<file path="src/rtl/prores_header_pkg.sv">
// Shared definitions for the ProRes header emitters.
//   hdr_state_e   : emitter FSM states (IDLE, EMIT, FLUSH)
//   pic_hdr_cfg_t : per-picture fields latched on start
//   hdr_field_t   : one {val, size} beat for the bit writer
//   pic_hdr_field : picture-header field table, indexed 0..PIC_HDR_FIELDS-1
package prores_header_pkg;

  typedef enum logic [1:0] {
    IDLE  = 2'd0,
    EMIT  = 2'd1,
    FLUSH = 2'd2
  } hdr_state_e;

  localparam int unsigned PIC_HDR_FIELDS = 7;

  localparam int unsigned FW_HDR_SIZE   = 5;
  localparam int unsigned FW_RSVD0      = 3;
  localparam int unsigned FW_PIC_SIZE   = 32;
  localparam int unsigned FW_SLICE_NUM  = 16;
  localparam int unsigned FW_RSVD1      = 2;
  localparam int unsigned FW_LOG2_SLICE = 2;
  localparam int unsigned FW_RSVD2      = 4;

  typedef struct packed {
    logic [31:0] picture_size;
    logic [15:0] slice_num;
    logic [1:0]  log2_slice_mb;
  } pic_hdr_cfg_t;

  typedef struct packed {
    logic [31:0] val;
    logic [5:0]  size;
  } hdr_field_t;

  function automatic hdr_field_t pic_hdr_field(input logic [2:0]   index,
                                               input pic_hdr_cfg_t cfg,
                                               input logic [4:0]   hdr_size_bytes);
    hdr_field_t f;
    f.val  = '0;
    f.size = '0;
    case (index)
      3'd0: begin f.val = {27'd0, hdr_size_bytes};    f.size = 6'(FW_HDR_SIZE);   end
      3'd1: begin f.val = '0;                         f.size = 6'(FW_RSVD0);      end
      3'd2: begin f.val = cfg.picture_size;           f.size = 6'(FW_PIC_SIZE);   end
      3'd3: begin f.val = {16'd0, cfg.slice_num};     f.size = 6'(FW_SLICE_NUM);  end
      3'd4: begin f.val = '0;                         f.size = 6'(FW_RSVD1);      end
      3'd5: begin f.val = {30'd0, cfg.log2_slice_mb}; f.size = 6'(FW_LOG2_SLICE); end
      3'd6: begin f.val = '0;                         f.size = 6'(FW_RSVD2);      end
      default: begin f.val = '0;                      f.size = '0;                end
    endcase
    return f;
  endfunction

endpackage

</file>
<file path="src/rtl/picture_header_gen.sv">
// ProRes picture-header emitter: streams the header as (val, size_of_bit)
// beats to the bit writer, with ready backpressure and an optional flush beat.
//   clock, reset_n      : clock, asynchronous active-low reset
//   start               : header request (accepted in IDLE only)
//   picture_size, slice_num, log2_slice_mb : per-picture fields, latched on start
//   out_ready           : bit writer accepts the current beat
//   output_enable, val, size_of_bit, flush_bit : beat to the bit writer
//   busy, done, start_err : status (done/start_err are one-cycle pulses)
module picture_header_gen
  import prores_header_pkg::*;
#(
  parameter int unsigned VAL_WIDTH      = 64,
  parameter int unsigned SIZE_WIDTH     = 64,
  parameter int unsigned HDR_SIZE_BYTES = 8,
  parameter bit          FLUSH_AT_END   = 1'b0
) (
  input  logic                  clock,
  input  logic                  reset_n,
  input  logic                  start,
  input  logic [31:0]           picture_size,
  input  logic [15:0]           slice_num,
  input  logic [1:0]            log2_slice_mb,
  input  logic                  out_ready,
  output logic                  output_enable,
  output logic [VAL_WIDTH-1:0]  val,
  output logic [SIZE_WIDTH-1:0] size_of_bit,
  output logic                  flush_bit,
  output logic                  busy,
  output logic                  done,
  output logic                  start_err
);

  localparam logic [2:0] LAST_IDX = 3'(PIC_HDR_FIELDS - 1);
  localparam logic [4:0] HDR_SIZE = 5'(HDR_SIZE_BYTES);

  hdr_state_e      state_q, state_d;
  logic [2:0]      idx_q, idx_d;
  pic_hdr_cfg_t    cfg_q, cfg_d;
  logic            oe_q, oe_d;
  logic [VAL_WIDTH-1:0]  val_q, val_d;
  logic [SIZE_WIDTH-1:0] size_q, size_d;
  logic            flush_q, flush_d;
  logic            busy_q, busy_d;
  logic            done_q, done_d;
  logic            start_err_q, start_err_d;

  pic_hdr_cfg_t    cfg_in;
  pic_hdr_cfg_t    fld_cfg;
  logic [2:0]      fld_idx;
  hdr_field_t      fld;

  assign cfg_in = {picture_size, slice_num, log2_slice_mb};

  // The field mux always looks one beat ahead: beat 0 of the live inputs while
  // idle (so it can be registered on the accepting edge), otherwise the beat
  // following the one currently presented, from the latched config.
  always_comb begin
    fld_idx = '0;
    fld_cfg = cfg_in;
    if (state_q != IDLE) begin
      fld_idx = idx_q + 3'd1;
      fld_cfg = cfg_q;
    end
    fld = pic_hdr_field(fld_idx, fld_cfg, HDR_SIZE);
  end

  always_comb begin
    state_d     = state_q;
    idx_d       = idx_q;
    cfg_d       = cfg_q;
    oe_d        = oe_q;
    val_d       = val_q;
    size_d      = size_q;
    flush_d     = flush_q;
    done_d      = 1'b0;
    start_err_d = 1'b0;

    case (state_q)
      IDLE: begin
        oe_d    = 1'b0;
        val_d   = '0;
        size_d  = '0;
        flush_d = 1'b0;
        if (start) begin
          cfg_d   = cfg_in;
          idx_d   = '0;
          oe_d    = 1'b1;
          val_d   = VAL_WIDTH'(fld.val);
          size_d  = SIZE_WIDTH'(fld.size);
          state_d = EMIT;
        end
      end

      EMIT: begin
        start_err_d = start;
        if (out_ready) begin
          if (idx_q == LAST_IDX) begin
            idx_d  = '0;
            val_d  = '0;
            size_d = '0;
            if (FLUSH_AT_END) begin
              flush_d = 1'b1;
              state_d = FLUSH;
            end else begin
              oe_d    = 1'b0;
              done_d  = 1'b1;
              state_d = IDLE;
            end
          end else begin
            idx_d  = idx_q + 3'd1;
            val_d  = VAL_WIDTH'(fld.val);
            size_d = SIZE_WIDTH'(fld.size);
          end
        end
      end

      FLUSH: begin
        start_err_d = start;
        if (out_ready) begin
          oe_d    = 1'b0;
          flush_d = 1'b0;
          done_d  = 1'b1;
          state_d = IDLE;
        end
      end

      default: begin
        state_d = IDLE;
        idx_d   = '0;
        oe_d    = 1'b0;
        val_d   = '0;
        size_d  = '0;
        flush_d = 1'b0;
      end
    endcase

    busy_d = (state_d != IDLE);
  end

  always_ff @(posedge clock or negedge reset_n) begin
    if (!reset_n) begin
      state_q     <= IDLE;
      idx_q       <= '0;
      cfg_q       <= '0;
      oe_q        <= 1'b0;
      val_q       <= '0;
      size_q      <= '0;
      flush_q     <= 1'b0;
      busy_q      <= 1'b0;
      done_q      <= 1'b0;
      start_err_q <= 1'b0;
    end else begin
      state_q     <= state_d;
      idx_q       <= idx_d;
      cfg_q       <= cfg_d;
      oe_q        <= oe_d;
      val_q       <= val_d;
      size_q      <= size_d;
      flush_q     <= flush_d;
      busy_q      <= busy_d;
      done_q      <= done_d;
      start_err_q <= start_err_d;
    end
  end

  assign output_enable = oe_q;
  assign val           = val_q;
  assign size_of_bit   = size_q;
  assign flush_bit     = flush_q;
  assign busy          = busy_q;
  assign done          = done_q;
  assign start_err     = start_err_q;

endmodule

</file>
<file path="config.mk">
export PLATFORM = asap7
export DESIGN_NAME = picture_header_gen
export DESIGN_NICKNAME = d
export VERILOG_FILES = /design/src/rtl/prores_header_pkg.sv /design/src/rtl/picture_header_gen.sv
export SDC_FILE = /design/constraint.sdc
export NUM_CORES = 1
export LEC_CHECK = 0
export ABC_AREA = 1
export BUFFER_PORTS_ARGS = -buffer_cell BUFx4_ASAP7_75t_R
export CAP_MARGIN = 20
export CORE_MARGIN = 1
export CORE_UTILIZATION = 54
export CORNER = BC
export DETAILED_ROUTE_END_ITERATION = 8
export PLACE_DENSITY = 0.9
export SYNTH_ARGS = -nofsm -noshare
export SYNTH_HDL_FRONTEND = slang
export SYNTH_SLANG_ARGS = --single-unit
</file>
<file path="constraint.sdc">
# times in ps, capacitances in fF
create_clock -name clock -period 201 [get_ports clock]
set_input_delay 20.1 -clock clock [delete_from_list [all_inputs] [get_ports clock]]
set_output_delay 20.1 -clock clock [all_outputs]
set_load 2 [all_outputs]
</file>
======== Yosys cells after proc, flatten, opt, wreduce, memory -nomap -nowiden ========
Index checks and enable logic that the tools add are counted.
storage, ports and cells
  flip-flop bits (word level) ............. 188
  bits in latches ......................... 0
  memory bits (writable) .................. 0
  ROM bits ................................ 0
  input port bits ......................... 54
  output and inout port bits .............. 133
  word-level logic and storage cells ...... 69
  memories kept ........................... 0
cells by class
  add/sub/neg operators ................... 1
  multiply operators ...................... 0
  divide/modulo/power cells ............... 0
  magnitude comparators ................... 0
  eq/ne operators ......................... 13
  shift operators ......................... 0
  mux-type cells .......................... 31
  bitwise gates (word level) .............. 2
  reductions and logical operators ........ 10
operator list
  kind                                                  count
  one-hot mux 64 bit (3 select lines)                   2
  one-hot mux 38 bit (7 select lines)                   1
  2-to-1 mux 64 bit                                     2
  2-to-1 mux 32 bit                                     2
  2-to-1 mux 50 bit                                     1
  equality test 3 bit (second input constant)           4
  2-to-1 mux 3 bit                                      4
  2-to-1 mux 6 bit                                      2
  one-hot mux 3 bit (3 select lines)                    1
  2-to-1 mux 1 bit                                      8
  2-to-1 mux 2 bit                                      4
  != test 2 bit (second input constant)                 4
  equality test 3 x 2 -> 1 bit (second input constant)  2
  one-hot mux 2 bit (3 select lines)                    1
  AND reduction 2 bit                                   3
  AND reduction 3 bit                                   2
  one-hot mux 1 bit (2 select lines)                    2
  nonzero test 2 bit                                    2
  adder 3 x 1 -> 3 bit (second input constant)          1
  equality test 3 x 1 -> 1 bit (second input constant)  1
  zero test 3 bit                                       1
  one-hot mux 1 bit (3 select lines)                    1
  equality test 2 x 1 -> 1 bit (second input constant)  1
  equality test 2 bit (second input constant)           1
  3 further kinds                                       4

======== Logic depth before layout (Yosys ltp) ========
Gate-level depths: netlist of run 1.
  depth in word-level cells ............... 7
  mapped depth ............................ 8
  mapped depth without buffers ............ 7

======== Worst setup path after synthesis of run 1 ========
Ideal clock, no wire load.
  kind .................................... register to register
  start ................................... reg idx_q[1]
  end ..................................... reg val_q[0] (netlist: val[0])
  setup time .............................. 15.3 ps
  arrival ................................. 157.0 ps
  required time ........................... 185.7 ps
  setup slack ............................. 28.7 ps
  cell stages (with the launch flop) ...... 6
  buffers on the path ..................... 0
  period minus slack after synthesis ...... 172.3 ps
  path through ............................ DFFASRHQNx1 -> INVx2 -> NAND2x2 -> NOR2x1 -> OR3x1 -> OAI21x1
between the ends
  word-level cells in the longest chain between the ends .. 7
  elaborated cells between the ends (all ways) .. 15
  classes of those cells .................. add/sub (1); eq/ne (7); mux (6); reduce/logical (1)
RTL lines
  item                                         line                       source
  start: declaration                           picture_header_gen.sv:37   logic [2:0] idx_q, idx_d;
  start signal: assignment                     picture_header_gen.sv:154  idx_q <= idx_d;
  adder 3 x 1 -> 3 bit                         picture_header_gen.sv:61   fld_idx = idx_q + 3'd1;
  2-to-1 mux 3 bit                             picture_header_gen.sv:60   if (state_q != IDLE) begin
  equality test 3 bit (tied with other cells)  prores_header_pkg.sv:41    case (index)
  one-hot mux 38 bit (7 select lines)          prores_header_pkg.sv:41
  2-to-1 mux 32 bit                            picture_header_gen.sv:97   if (idx_q == LAST_IDX) begin
  2-to-1 mux 64 bit                            picture_header_gen.sv:96   if (out_ready) begin
  one-hot mux 64 bit (3 select lines) (*)      picture_header_gen.sv:78   case (state_q)
  end signal: assignment                       picture_header_gen.sv:157  val_q <= val_d;
  end: declaration                             picture_header_gen.sv:40   logic [VAL_WIDTH-1:0] val_q, val_d;
Every way passes the cells marked *; elsewhere a longest branch is shown, timed or not. The select of a mux whose other input is x is not followed.
A chain may end at the register's enable or synchronous reset.

======== Worst setup path in the final report of run 1 ========
  start ................................... reg state_q[0]
  end ..................................... reg cfg_q[32] (netlist bit)
between the ends
  word-level cells in the longest chain between the ends .. 2
RTL lines
  item                           line                       source
  start: declaration             picture_header_gen.sv:36   hdr_state_e state_q, state_d;
  start signal: assignment       picture_header_gen.sv:153  state_q <= state_d;
  zero test 2 bit                picture_header_gen.sv:78
  AND reduction 2 bit (no line)  --
  end signal: assignment         picture_header_gen.sv:155  cfg_q <= cfg_d;
  end: declaration               picture_header_gen.sv:38   pic_hdr_cfg_t cfg_q, cfg_d;
Every way passes these cells.

==> results.cfg, run 1 <==
[cells_and_area]
drive_above_1_share_pct = 29.6
area_growth_pct = 28.5
fillers = 677
diodes = 0
fin_nets = 952
multi_input_area_sq_um = 33.7
regArea_sq_um = 36.4

[global_routing]
grt_overflow = 0
grtUsageTotal_pct = 10.4
grt_first_pass_wirelength_um = 2760
grt_max_degree = 88
grt_pass1_vias = 5774

[sta]
post-route-period-util_pct = 127
period_needed_ps = 256
setup_viol = 30
tns_ps = -1073
drv_slew = 0
worst_pin_slew_ps = 271
slew_headroom_pct = 15.4
fin_ws_ps = -55.0
rsz0062_at_grt = false
clock_skew_ps = 4.21
hold_violations = 0
max_freq_mhz = 3910

[floorplanning]
dieArea_sq_um = 206
coreArea_sq_um = 150
die_w_um = 14.4
rows = 45
io_pins = 187
die_h_um = 14.4
start_util_pct = 55.2

[synth]
synthTopCellsByCount = 103 x BUFx2, 96 x DFFASRHQNx1, 78 x NOR2x1
synth_cells = 604
synth_top_area_share_pct = 44.1
yosysTopAreaCell = DFFASRHQNx1
yosysMostFrequentCell = BUFx2
ys_seq_elements = 96
yosysUniqueCellTypes = 34
synth.area.top_cells = DFFASRHQNx1 44%, BUFx2 9.1%, NOR2x1 8.3%
ys.flop_type = DFFASRHQNx1
netlist_area_sq_um = 82.6
ys_async_sr_fraction_pct = 100
avgSynthCellArea_sq_um = 0.137
synth_warnings = 1
seq_area_frac_synth_pct = 44.1

[clock_tree]
ctsLongestPathBuffers = 2
cts_tree = built
numCtsBuffers = 9
clock_latency_ps = 53
path_clk_slew_ps = 23
ctsHtreeMaxLevel = 3
cts_root_buf = BUFx4
clock_sinks = 96

[setup_path]
cpPeakStageDelay_ps = 47
cp_max_fo = 87
critPathLaunchType = flop
critPathCaptureType = flop
worst-path-buf-inv = 2
cpLargestDelayFamily = simple AND/OR/NAND/NOR gates
path_cells = BUFx3 > AND3x4 > BUFx24 > NOR2x1 > AO21x1
cp.required_ps = 238
cp.arrival_ps = 293
slowest_stage = DFFASRHQNx1
critical_path_class = reg2reg

[drt]
first_pass_iters = 3
m4_length_um = 181
wl_um = 1710
wl_per_cell_um = 1.72
vias_per_cell = 6.04
wl_m3_um = 875
wl_m2_um = 533
ant_nets = 0
drt_iter0_drc = 134
vias = 5993
drc = 0

[power]
power_leakage_nw = 49.8
powerDensity_mw_per_mm2 = 35600
power.total_mw = 3.78
ir_drop_uv = 9170

[place]
portBuffers = 94
hpwl_um = 1150
routabilityCongestion = 0.552

[run_status]
violations = setup timing
status = finished with violations

[min_path]
hold_class = in2reg

[job]
max_cap_violations = 0
path summary, 6_finish.rpt:
check / from / endpoint / slack, ps / cells after the start
worst max register to register: state_q[0] / cfg_q[32] / -55 / 5
worst min register to register: val[27] / val[27] / 40 / 1
max in group asynchronous: reset_n / cfg_q[33] / 124 / 5
min in group asynchronous: reset_n / val[10] / 9 / 4
worst min-delay path: out_ready / output_enable / 4 / 5
worst max-delay path: state_q[0] / cfg_q[32] / -55 / 5
layout by cell type (no fill, tap or decap), types with 2 or more instances in the layout:
cell	Yosys	final
OAI21x1	39	39
TIEHIx1	1	96
NAND3x1	15	15
AO21x1	69	69
NAND2x1	55	55
INVx5	1	2
BUFx2	103	107
DFFASRHQNx1	96	96
TIELOx1	1	92
INVx3	2	2
AND2x2	2	2
OA21x2	2	2
NAND2x2	4	4
NOR2x2	3	8
NOR2x1	78	73
AOI21x1	30	30
CKINVDCx5p33	0	3
OAI22x1	17	17
BUFx3	11	15
BUFx4	0	103
INVx1	49	49
BUFx6f	3	4
INVx2	4	4
worst register-to-register path, stage by stage, from the launching register on:
cell and delay (ps):
DFFASRHQNx1 47, BUFx3 24, AND3x4 23, BUFx24 22, NOR2x1 109, AO21x1 18
kinds of logic after synthesis:
family,synth area share [%]
AOI/OAI and AO/OA,20.9
and+or+nand+nor,19.2
DFF,44.1
xor gates and xnor gates,0.194
other,0.106
buffers and inverters,15.5
state kept, by name, indices dropped and copies added, names as in the netlist:
register	count
busy	1
cfg_q	50
done	1
idx_q	3
output_enable	1
size_of_bit	5
start_err	1
state_q	2
val	32
routing by layer:
metal,track usage (%),part of all wire [%],vias to the layer above
M7,0,0,-
M6,0,0,0
M5,5.49,7.1,0
M4,3.25,11,134
M3,21.2,51,472
M2,20.9,31,3155
M1,-,-,2232
stage by stage:
step                      std cells  hold slack (ps)  util, %  setup WS (ps)  area (sq um)
after floorplan                 790             3.20        -           28.7          90.7
after global placement          869             37.5     63.6           15.1          95.2
after detailed placement        869             36.7     63.6           12.1          95.2
after CTS                       992             1.54     70.6           7.15           106
after global routing            993            0.699     70.9           1.36           106
final                           993             3.78     70.9          -55.0           106
report_power, final:
part / switching, mW / total (mW) / internal [mW]
registers: 0.301 / 1.48 / 1.18
logic: 0.942 / 1.84 / 0.899
clock network: 0.284 / 0.453 / 0.170
total: 1.53 / 3.78 / 2.25
layout make-up:
cell class	instances	share of cell area [%]
repair buffers	221	18.6
multi-input cells	325	31.8
tie cells	188	7.75
clock buffers	10	1.09
inverters	57	2.61
clock inverters	6	1.42
flip-flops and latches	96	34.3
well taps	90	2.47
timing repair:
item	CTS	global route
hold buffers	107	0
setup buffers	0	1
gates resized for setup	0	6
setup endpoints to repair	0	34
endpoints found under the hold margin	127	0
Note: power is estimated with default switching activity, not from simulation.
==> run 2, diff against run 1 <==
Settings changed: ABC_AREA 1 to not set, CORE_UTILIZATION 54 to 53.
==> run 2 against run 1 <==
  * The flow now finishes without violations
  * Non-clock buffer count shrank 4
  * Setup slack improved by 55 ps
  * Area after synthesis decreased by 8.9%
==> results.cfg, run 2 <==
[run_status]
status = completed

[sta]
setup_viol = 0
max_freq_mhz = 4990
rsz0062_at_grt = false
tns_ps = 0
worst_pin_slew_ps = 125
clock_skew_ps = 3.39
hold_violations = 0
drv_slew = 0
slew_headroom_pct = 61.0
period_needed_ps = 201
post-route-period-util_pct = 99.8

[cells_and_area]
area_growth_pct = 29.9
mostFrequentLayoutCell = BUFx2
final_cell_mix = 105 x BUFx2, 103 x BUFx4, 96 x DFFASRHQNx1, 96 x TIEHIx1, 92 x TIELOx1
diodes = 0
fin_nets = 890
largest_reg_flops = 50
final_util_pct = 70.9
largest_register = cfg_q
fin_cells = 927
drive_above_1_share_pct = 36.9

[floorplanning]
dieArea_sq_um = 194
die_w_um = 13.9
io_pins = 187
coreArea_sq_um = 138
start_util_pct = 54.6
rows = 43
die_h_um = 13.9

[place]
portBuffers = 94
routabilityCongestion = 0.529
hpwl_um = 1170
placed_cells = 808

[clock_tree]
clock_sinks = 96
ctsHtreeMaxLevel = 3
path_clk_slew_ps = 20
ctsLongestPathBuffers = 2
cts_tree = built
numCtsBuffers = 9
clock_latency_ps = 49
cts_root_buf = BUFx4

[global_routing]
grt_first_pass_wirelength_um = 2680
grt_max_degree = 55
grtUsageTotal_pct = 10.7
grt_pass1_vias = 5547
grt_overflow = 0

[synth]
seq_area_frac_synth_pct = 48.4
synth-compound-area-share_pct = 21.3
yosysTopAreaCell = DFFASRHQNx1
ys_seq_elements = 96
netlist_area_sq_um = 75.2
avgSynthCellArea_sq_um = 0.138
synthTopCellsByCount = 110 x BUFx2, 96 x DFFASRHQNx1, 75 x AO21x1
synthAdderAreaFrac_pct = 0
synth_warnings = 1
synth.area.top_cells = DFFASRHQNx1 48%, BUFx2 11%, AO21x1 8.7%
synthSimpleGateAreaFrac_pct = 14.4
synth_top_area_share_pct = 48.4
yosysMostFrequentCell = BUFx2
ys_async_sr_fraction_pct = 100
synth_cells = 545
yosysUniqueCellTypes = 29
synth-xor-area-share_pct = 0
synth_comb_area_leader = compound AO/OA/AOI/OAI gates
ys.flop_type = DFFASRHQNx1

[power]
powerDensity_mw_per_mm2 = 33400
switching_share_pct = 33.8
power.switching_mw = 1.10
clkPwrFrac_pct = 12.9
p_seq_share_pct = 41.4
power_leakage_nw = 47.6
ir_drop_uv = 12300
p_int_mw = 2.16
p_comb_share_pct = 45.7

[drt]
vias = 5706
ant_nets = 0
first_pass_iters = 3
wl_per_cell_um = 1.82
vias_per_cell = 6.16
drc = 0
wl_um = 1690
drt_iter0_drc = 206

[setup_path]
critical_path_class = reg2reg
cp.required_ps = 245
cp.arrival_ps = 245
critPathCaptureType = flop
critPathLaunchType = flop
cp_max_fo = 30

[job]
max_cap_violations = 0

[min_path]
hold_class = in2reg
## run 2: cell type report
cell class              count  area (sq um)
clock buffers              14          1.55
fillers                   619          40.2
inverters                  51          2.35
flip-flops and latches     96          36.4
well taps                  86          2.51
multi-input cells         273          26.9
repair buffers            217          19.6
tie cells                 188          8.22
clock inverters             2         0.146
## run 2: power groups by stage
stage / clock [mW] / combinational [mW] / sequential [mW]
detailed placement: 0 / 1.43 / 1.37
finish: 0.420 / 1.49 / 1.35
CTS: 0.422 / 1.48 / 1.35
floorplan: 0 / 1.12 / 1.34
global route: 0.441 / 1.56 / 1.37
global placement: 0 / 1.40 / 1.36
## run 2: final timing paths
check / from / to / slack (ps) / depth (start not counted)
worst max-delay path: state_q[1] / val[15] / 0.4 / 6
worst min-delay path: start / start_err / 6 / 4
worst max register to register: state_q[1] / val[15] / 0.4 / 6
worst min register to register: val[3] / val[3] / 41 / 1
max in group asynchronous: reset_n / val[9] / 118 / 4
min in group asynchronous: reset_n / val[29] / 7 / 3
## run 2: layer usage
metal  vias to the layer above  routed length (um)  GRT usage [%]
M6                           0                   0              0
M1                        2099                   -              -
M3                         524                 838           22.1
M4                         116                 219           3.22
M7                           -                   0              0
M5                           0                  85           3.98
M2                        2967                 542           23.1
## run 2: worst max-delay path: stages, from the launching register on
cell and delay [ps]:
DFFASRHQNx1 41, BUFx3 22, NAND2x2 28, BUFx24 29, NAND2x1 9, OA211x2 28
AO221x2 25
## run 2: metrics by stage
step / power [mW] / cell area [sq um] / worst slack [ps] / hold WS, ps
after floorplan: 2.46 / 83.4 / 9.79 / 3.20
after global placement: 2.76 / 88.5 / 5.62 / 39.5
after detailed placement: 2.80 / 88.5 / 2.39 / 40.3
after CTS: 3.24 / 96.9 / 6.72 / 0.0280
after global routing: 3.36 / 97.7 / 1.20 / 3.16
final: 3.26 / 97.7 / 0.421 / 5.86
## run 2: timing repair
action,in CTS,in global routing
setup buffers,1,0
resized for setup,0,1
endpoints found under the setup margin,4,4
endpoints found under the hold margin,105,11
hold buffers,91,11
## run 2: cells by family after synthesis
| family | count (synthesis) |
|---|---|
| AND/OR/NAND/NOR | 120 |
| buffers and inverters | 174 |
| other | 2 |
| AO/OA/AOI/OAI | 153 |
| flip-flops | 96 |
==> run 3, diff against run 2 <==
Settings changed: CORE_UTILIZATION 53 to 48, PLACE_DENSITY 0.9 to 0.86.
Clock period 201 ps to 180 ps, I/O delays scaled along.
==> run 3 against run 2 <==
  * Via count shrank 0.23%
  * Fmax is 9.1% higher
  * Global-route usage down 1.3 points
  * The run now ends with setup timing unresolved
  * Largest cell class unchanged
  * Routed wire length down 5.3%
  * Critical path depth up 1
  * Clock power grew 29%
  * Clock skew rose by 0.98 ps
  * Largest power group unchanged
==> results.cfg, run 3 (same netlist as run 2, synthesis figures left out) <==
[sta]
max_freq_mhz = 5440
hold_violations = 0
period_needed_ps = 184
rsz0062_at_grt = true
worst_pin_slew_ps = 113
fin_ws_ps = -3.87
setup_viol = 16
slew_headroom_pct = 64.8
drv_slew = 0
clock_skew_ps = 4.37
post-route-period-util_pct = 102

[drt]
ant_nets = 0
wl_um = 1600
vias_per_cell = 6.04
wl_per_cell_um = 1.69
first_pass_iters = 4
drc = 0
drt_iter0_drc = 137
vias = 5693

[cells_and_area]
final_cell_mix = 104 x BUFx2, 103 x BUFx4, 96 x DFFASRHQNx1, 96 x TIEHIx1, 92 x TIELOx1
fin_cells = 943
largest_reg_flops = 50
diodes = 0
fin_nets = 900
area_growth_pct = 32.2
drive_above_1_share_pct = 37.7
largest_register = cfg_q
mostFrequentLayoutCell = BUFx2

[clock_tree]
ctsLongestPathBuffers = 2
path_clk_slew_ps = 19
clock_sinks = 96
cts_root_buf = BUFx4
numCtsBuffers = 9
ctsHtreeMaxLevel = 3
clock_latency_ps = 49
cts_tree = built

[setup_path]
critPathLaunchType = flop
cp.arrival_ps = 220
cp.required_ps = 216
critical_path_class = reg2reg
cp_max_fo = 17
critPathCaptureType = flop

[run_status]
violations = setup timing
status = finished with violations

[power]
power_leakage_nw = 49.1
clkPwrFrac_pct = 14.6
p_comb_share_pct = 44.9
ir_drop_uv = 8460
powerDensity_mw_per_mm2 = 37300
p_seq_share_pct = 40.5
switching_share_pct = 33.0
p_int_mw = 2.49
power.switching_mw = 1.23

[place]
hpwl_um = 1120
placed_cells = 823
dp_slack_ps = -3.30
routabilityCongestion = 0.580
portBuffers = 94

[global_routing]
grt_max_degree = 35
grtUsageTotal_pct = 9.34
grt_first_pass_wirelength_um = 2540
grt_pass1_vias = 5468
grt_overflow = 0

[floorplanning]
start_util_pct = 48.6
coreArea_sq_um = 155
io_pins = 187
dieArea_sq_um = 211
die_h_um = 14.5
rows = 46
die_w_um = 14.5

[min_path]
hold_class = in2reg

[job]
max_cap_violations = 0
==> run 3: layout make-up <==
class,count,area (sq um)
Multi-Input combinational cell,273,27.1
Sequential cell,96,36.4
Timing Repair Buffer,227,20.7
Tap cell,92,2.68
Tie cell,188,8.22
Fill cell,770,55.5
Clock buffer,14,1.87
Clock inverter,2,0.190
Inverter,51,2.33
==> run 3: routing by layer <==
metal | global-route usage, % | vias to the layer above | wire (um) | share of wire, %
M6 | 0 | 0 | 0 | 0
M4 | 3.27 | 123 | 201 | 13
M3 | 19.0 | 456 | 768 | 48
M7 | 0 | - | 0 | 0
M2 | 19.1 | 2995 | 518 | 32
M1 | - | 2119 | - | -
M5 | 4.58 | 0 | 108 | 6.8
==> run 3: power by group through the flow <==
stage | Clock, mW | Sequential [mW] | Combinational [mW]
finish | 0.542 | 1.50 | 1.67
global route | 0.575 | 1.52 | 1.74
CTS | 0.549 | 1.50 | 1.66
detailed placement | 0 | 1.52 | 1.60
global placement | 0 | 1.52 | 1.58
floorplan | 0 | 1.50 | 1.27
==> run 3: repair_timing <==
| action | CTS | global route |
|---|---|---|
| gates resized for setup | 0 | 4 |
| setup buffers | 1 | 0 |
| pin swaps | 6 | 13 |
| hold endpoints to repair | 86 | 0 |
| hold buffers | 103 | 0 |
| endpoints found under the setup margin | 29 | 36 |
==> run 3: through the flow <==
stage / hold slack (ps) / total power [mW] / utilization, % / instance area, sq um / TNS (ps)
2_1_floorplan: 1.10 / 2.76 / - / 83.6 / -95.8
3_3_place_gp: 33.4 / 3.10 / 57.9 / 89.6 / -3.59
3_5_place_dp: 33.5 / 3.13 / 57.9 / 89.6 / -26.8
4_1_cts: 2.02 / 3.71 / 64.1 / 99.3 / -18.4
5_1_grt: 2.50 / 3.84 / 64.2 / 99.5 / -158
6_report: 4.92 / 3.71 / 64.2 / 99.5 / -41.5
==> run 3: worst paths after layout <==
path                       startpoint   endpoint  slack (ps)  cells past startpoint
max reg2reg                state_q[0]    val[18]          -4                      7
min reg2reg                    val[3]     val[3]          41                      1
max in group asynchronous     reset_n    val[18]         122                      4
min in group asynchronous     reset_n  cfg_q[28]           9                      4
min                             start  start_err           5                      4
max                        state_q[0]    val[18]          -4                      7
==> run 3: worst max-delay path, cell delays in order, from the launching register on <==
cell	delay [ps]
DFFASRHQNx1	44
BUFx6f	19
INVx5	7
AND2x4	17
AND4x2	30
BUFx6f	17
OA211x2	21
AO21x1	12
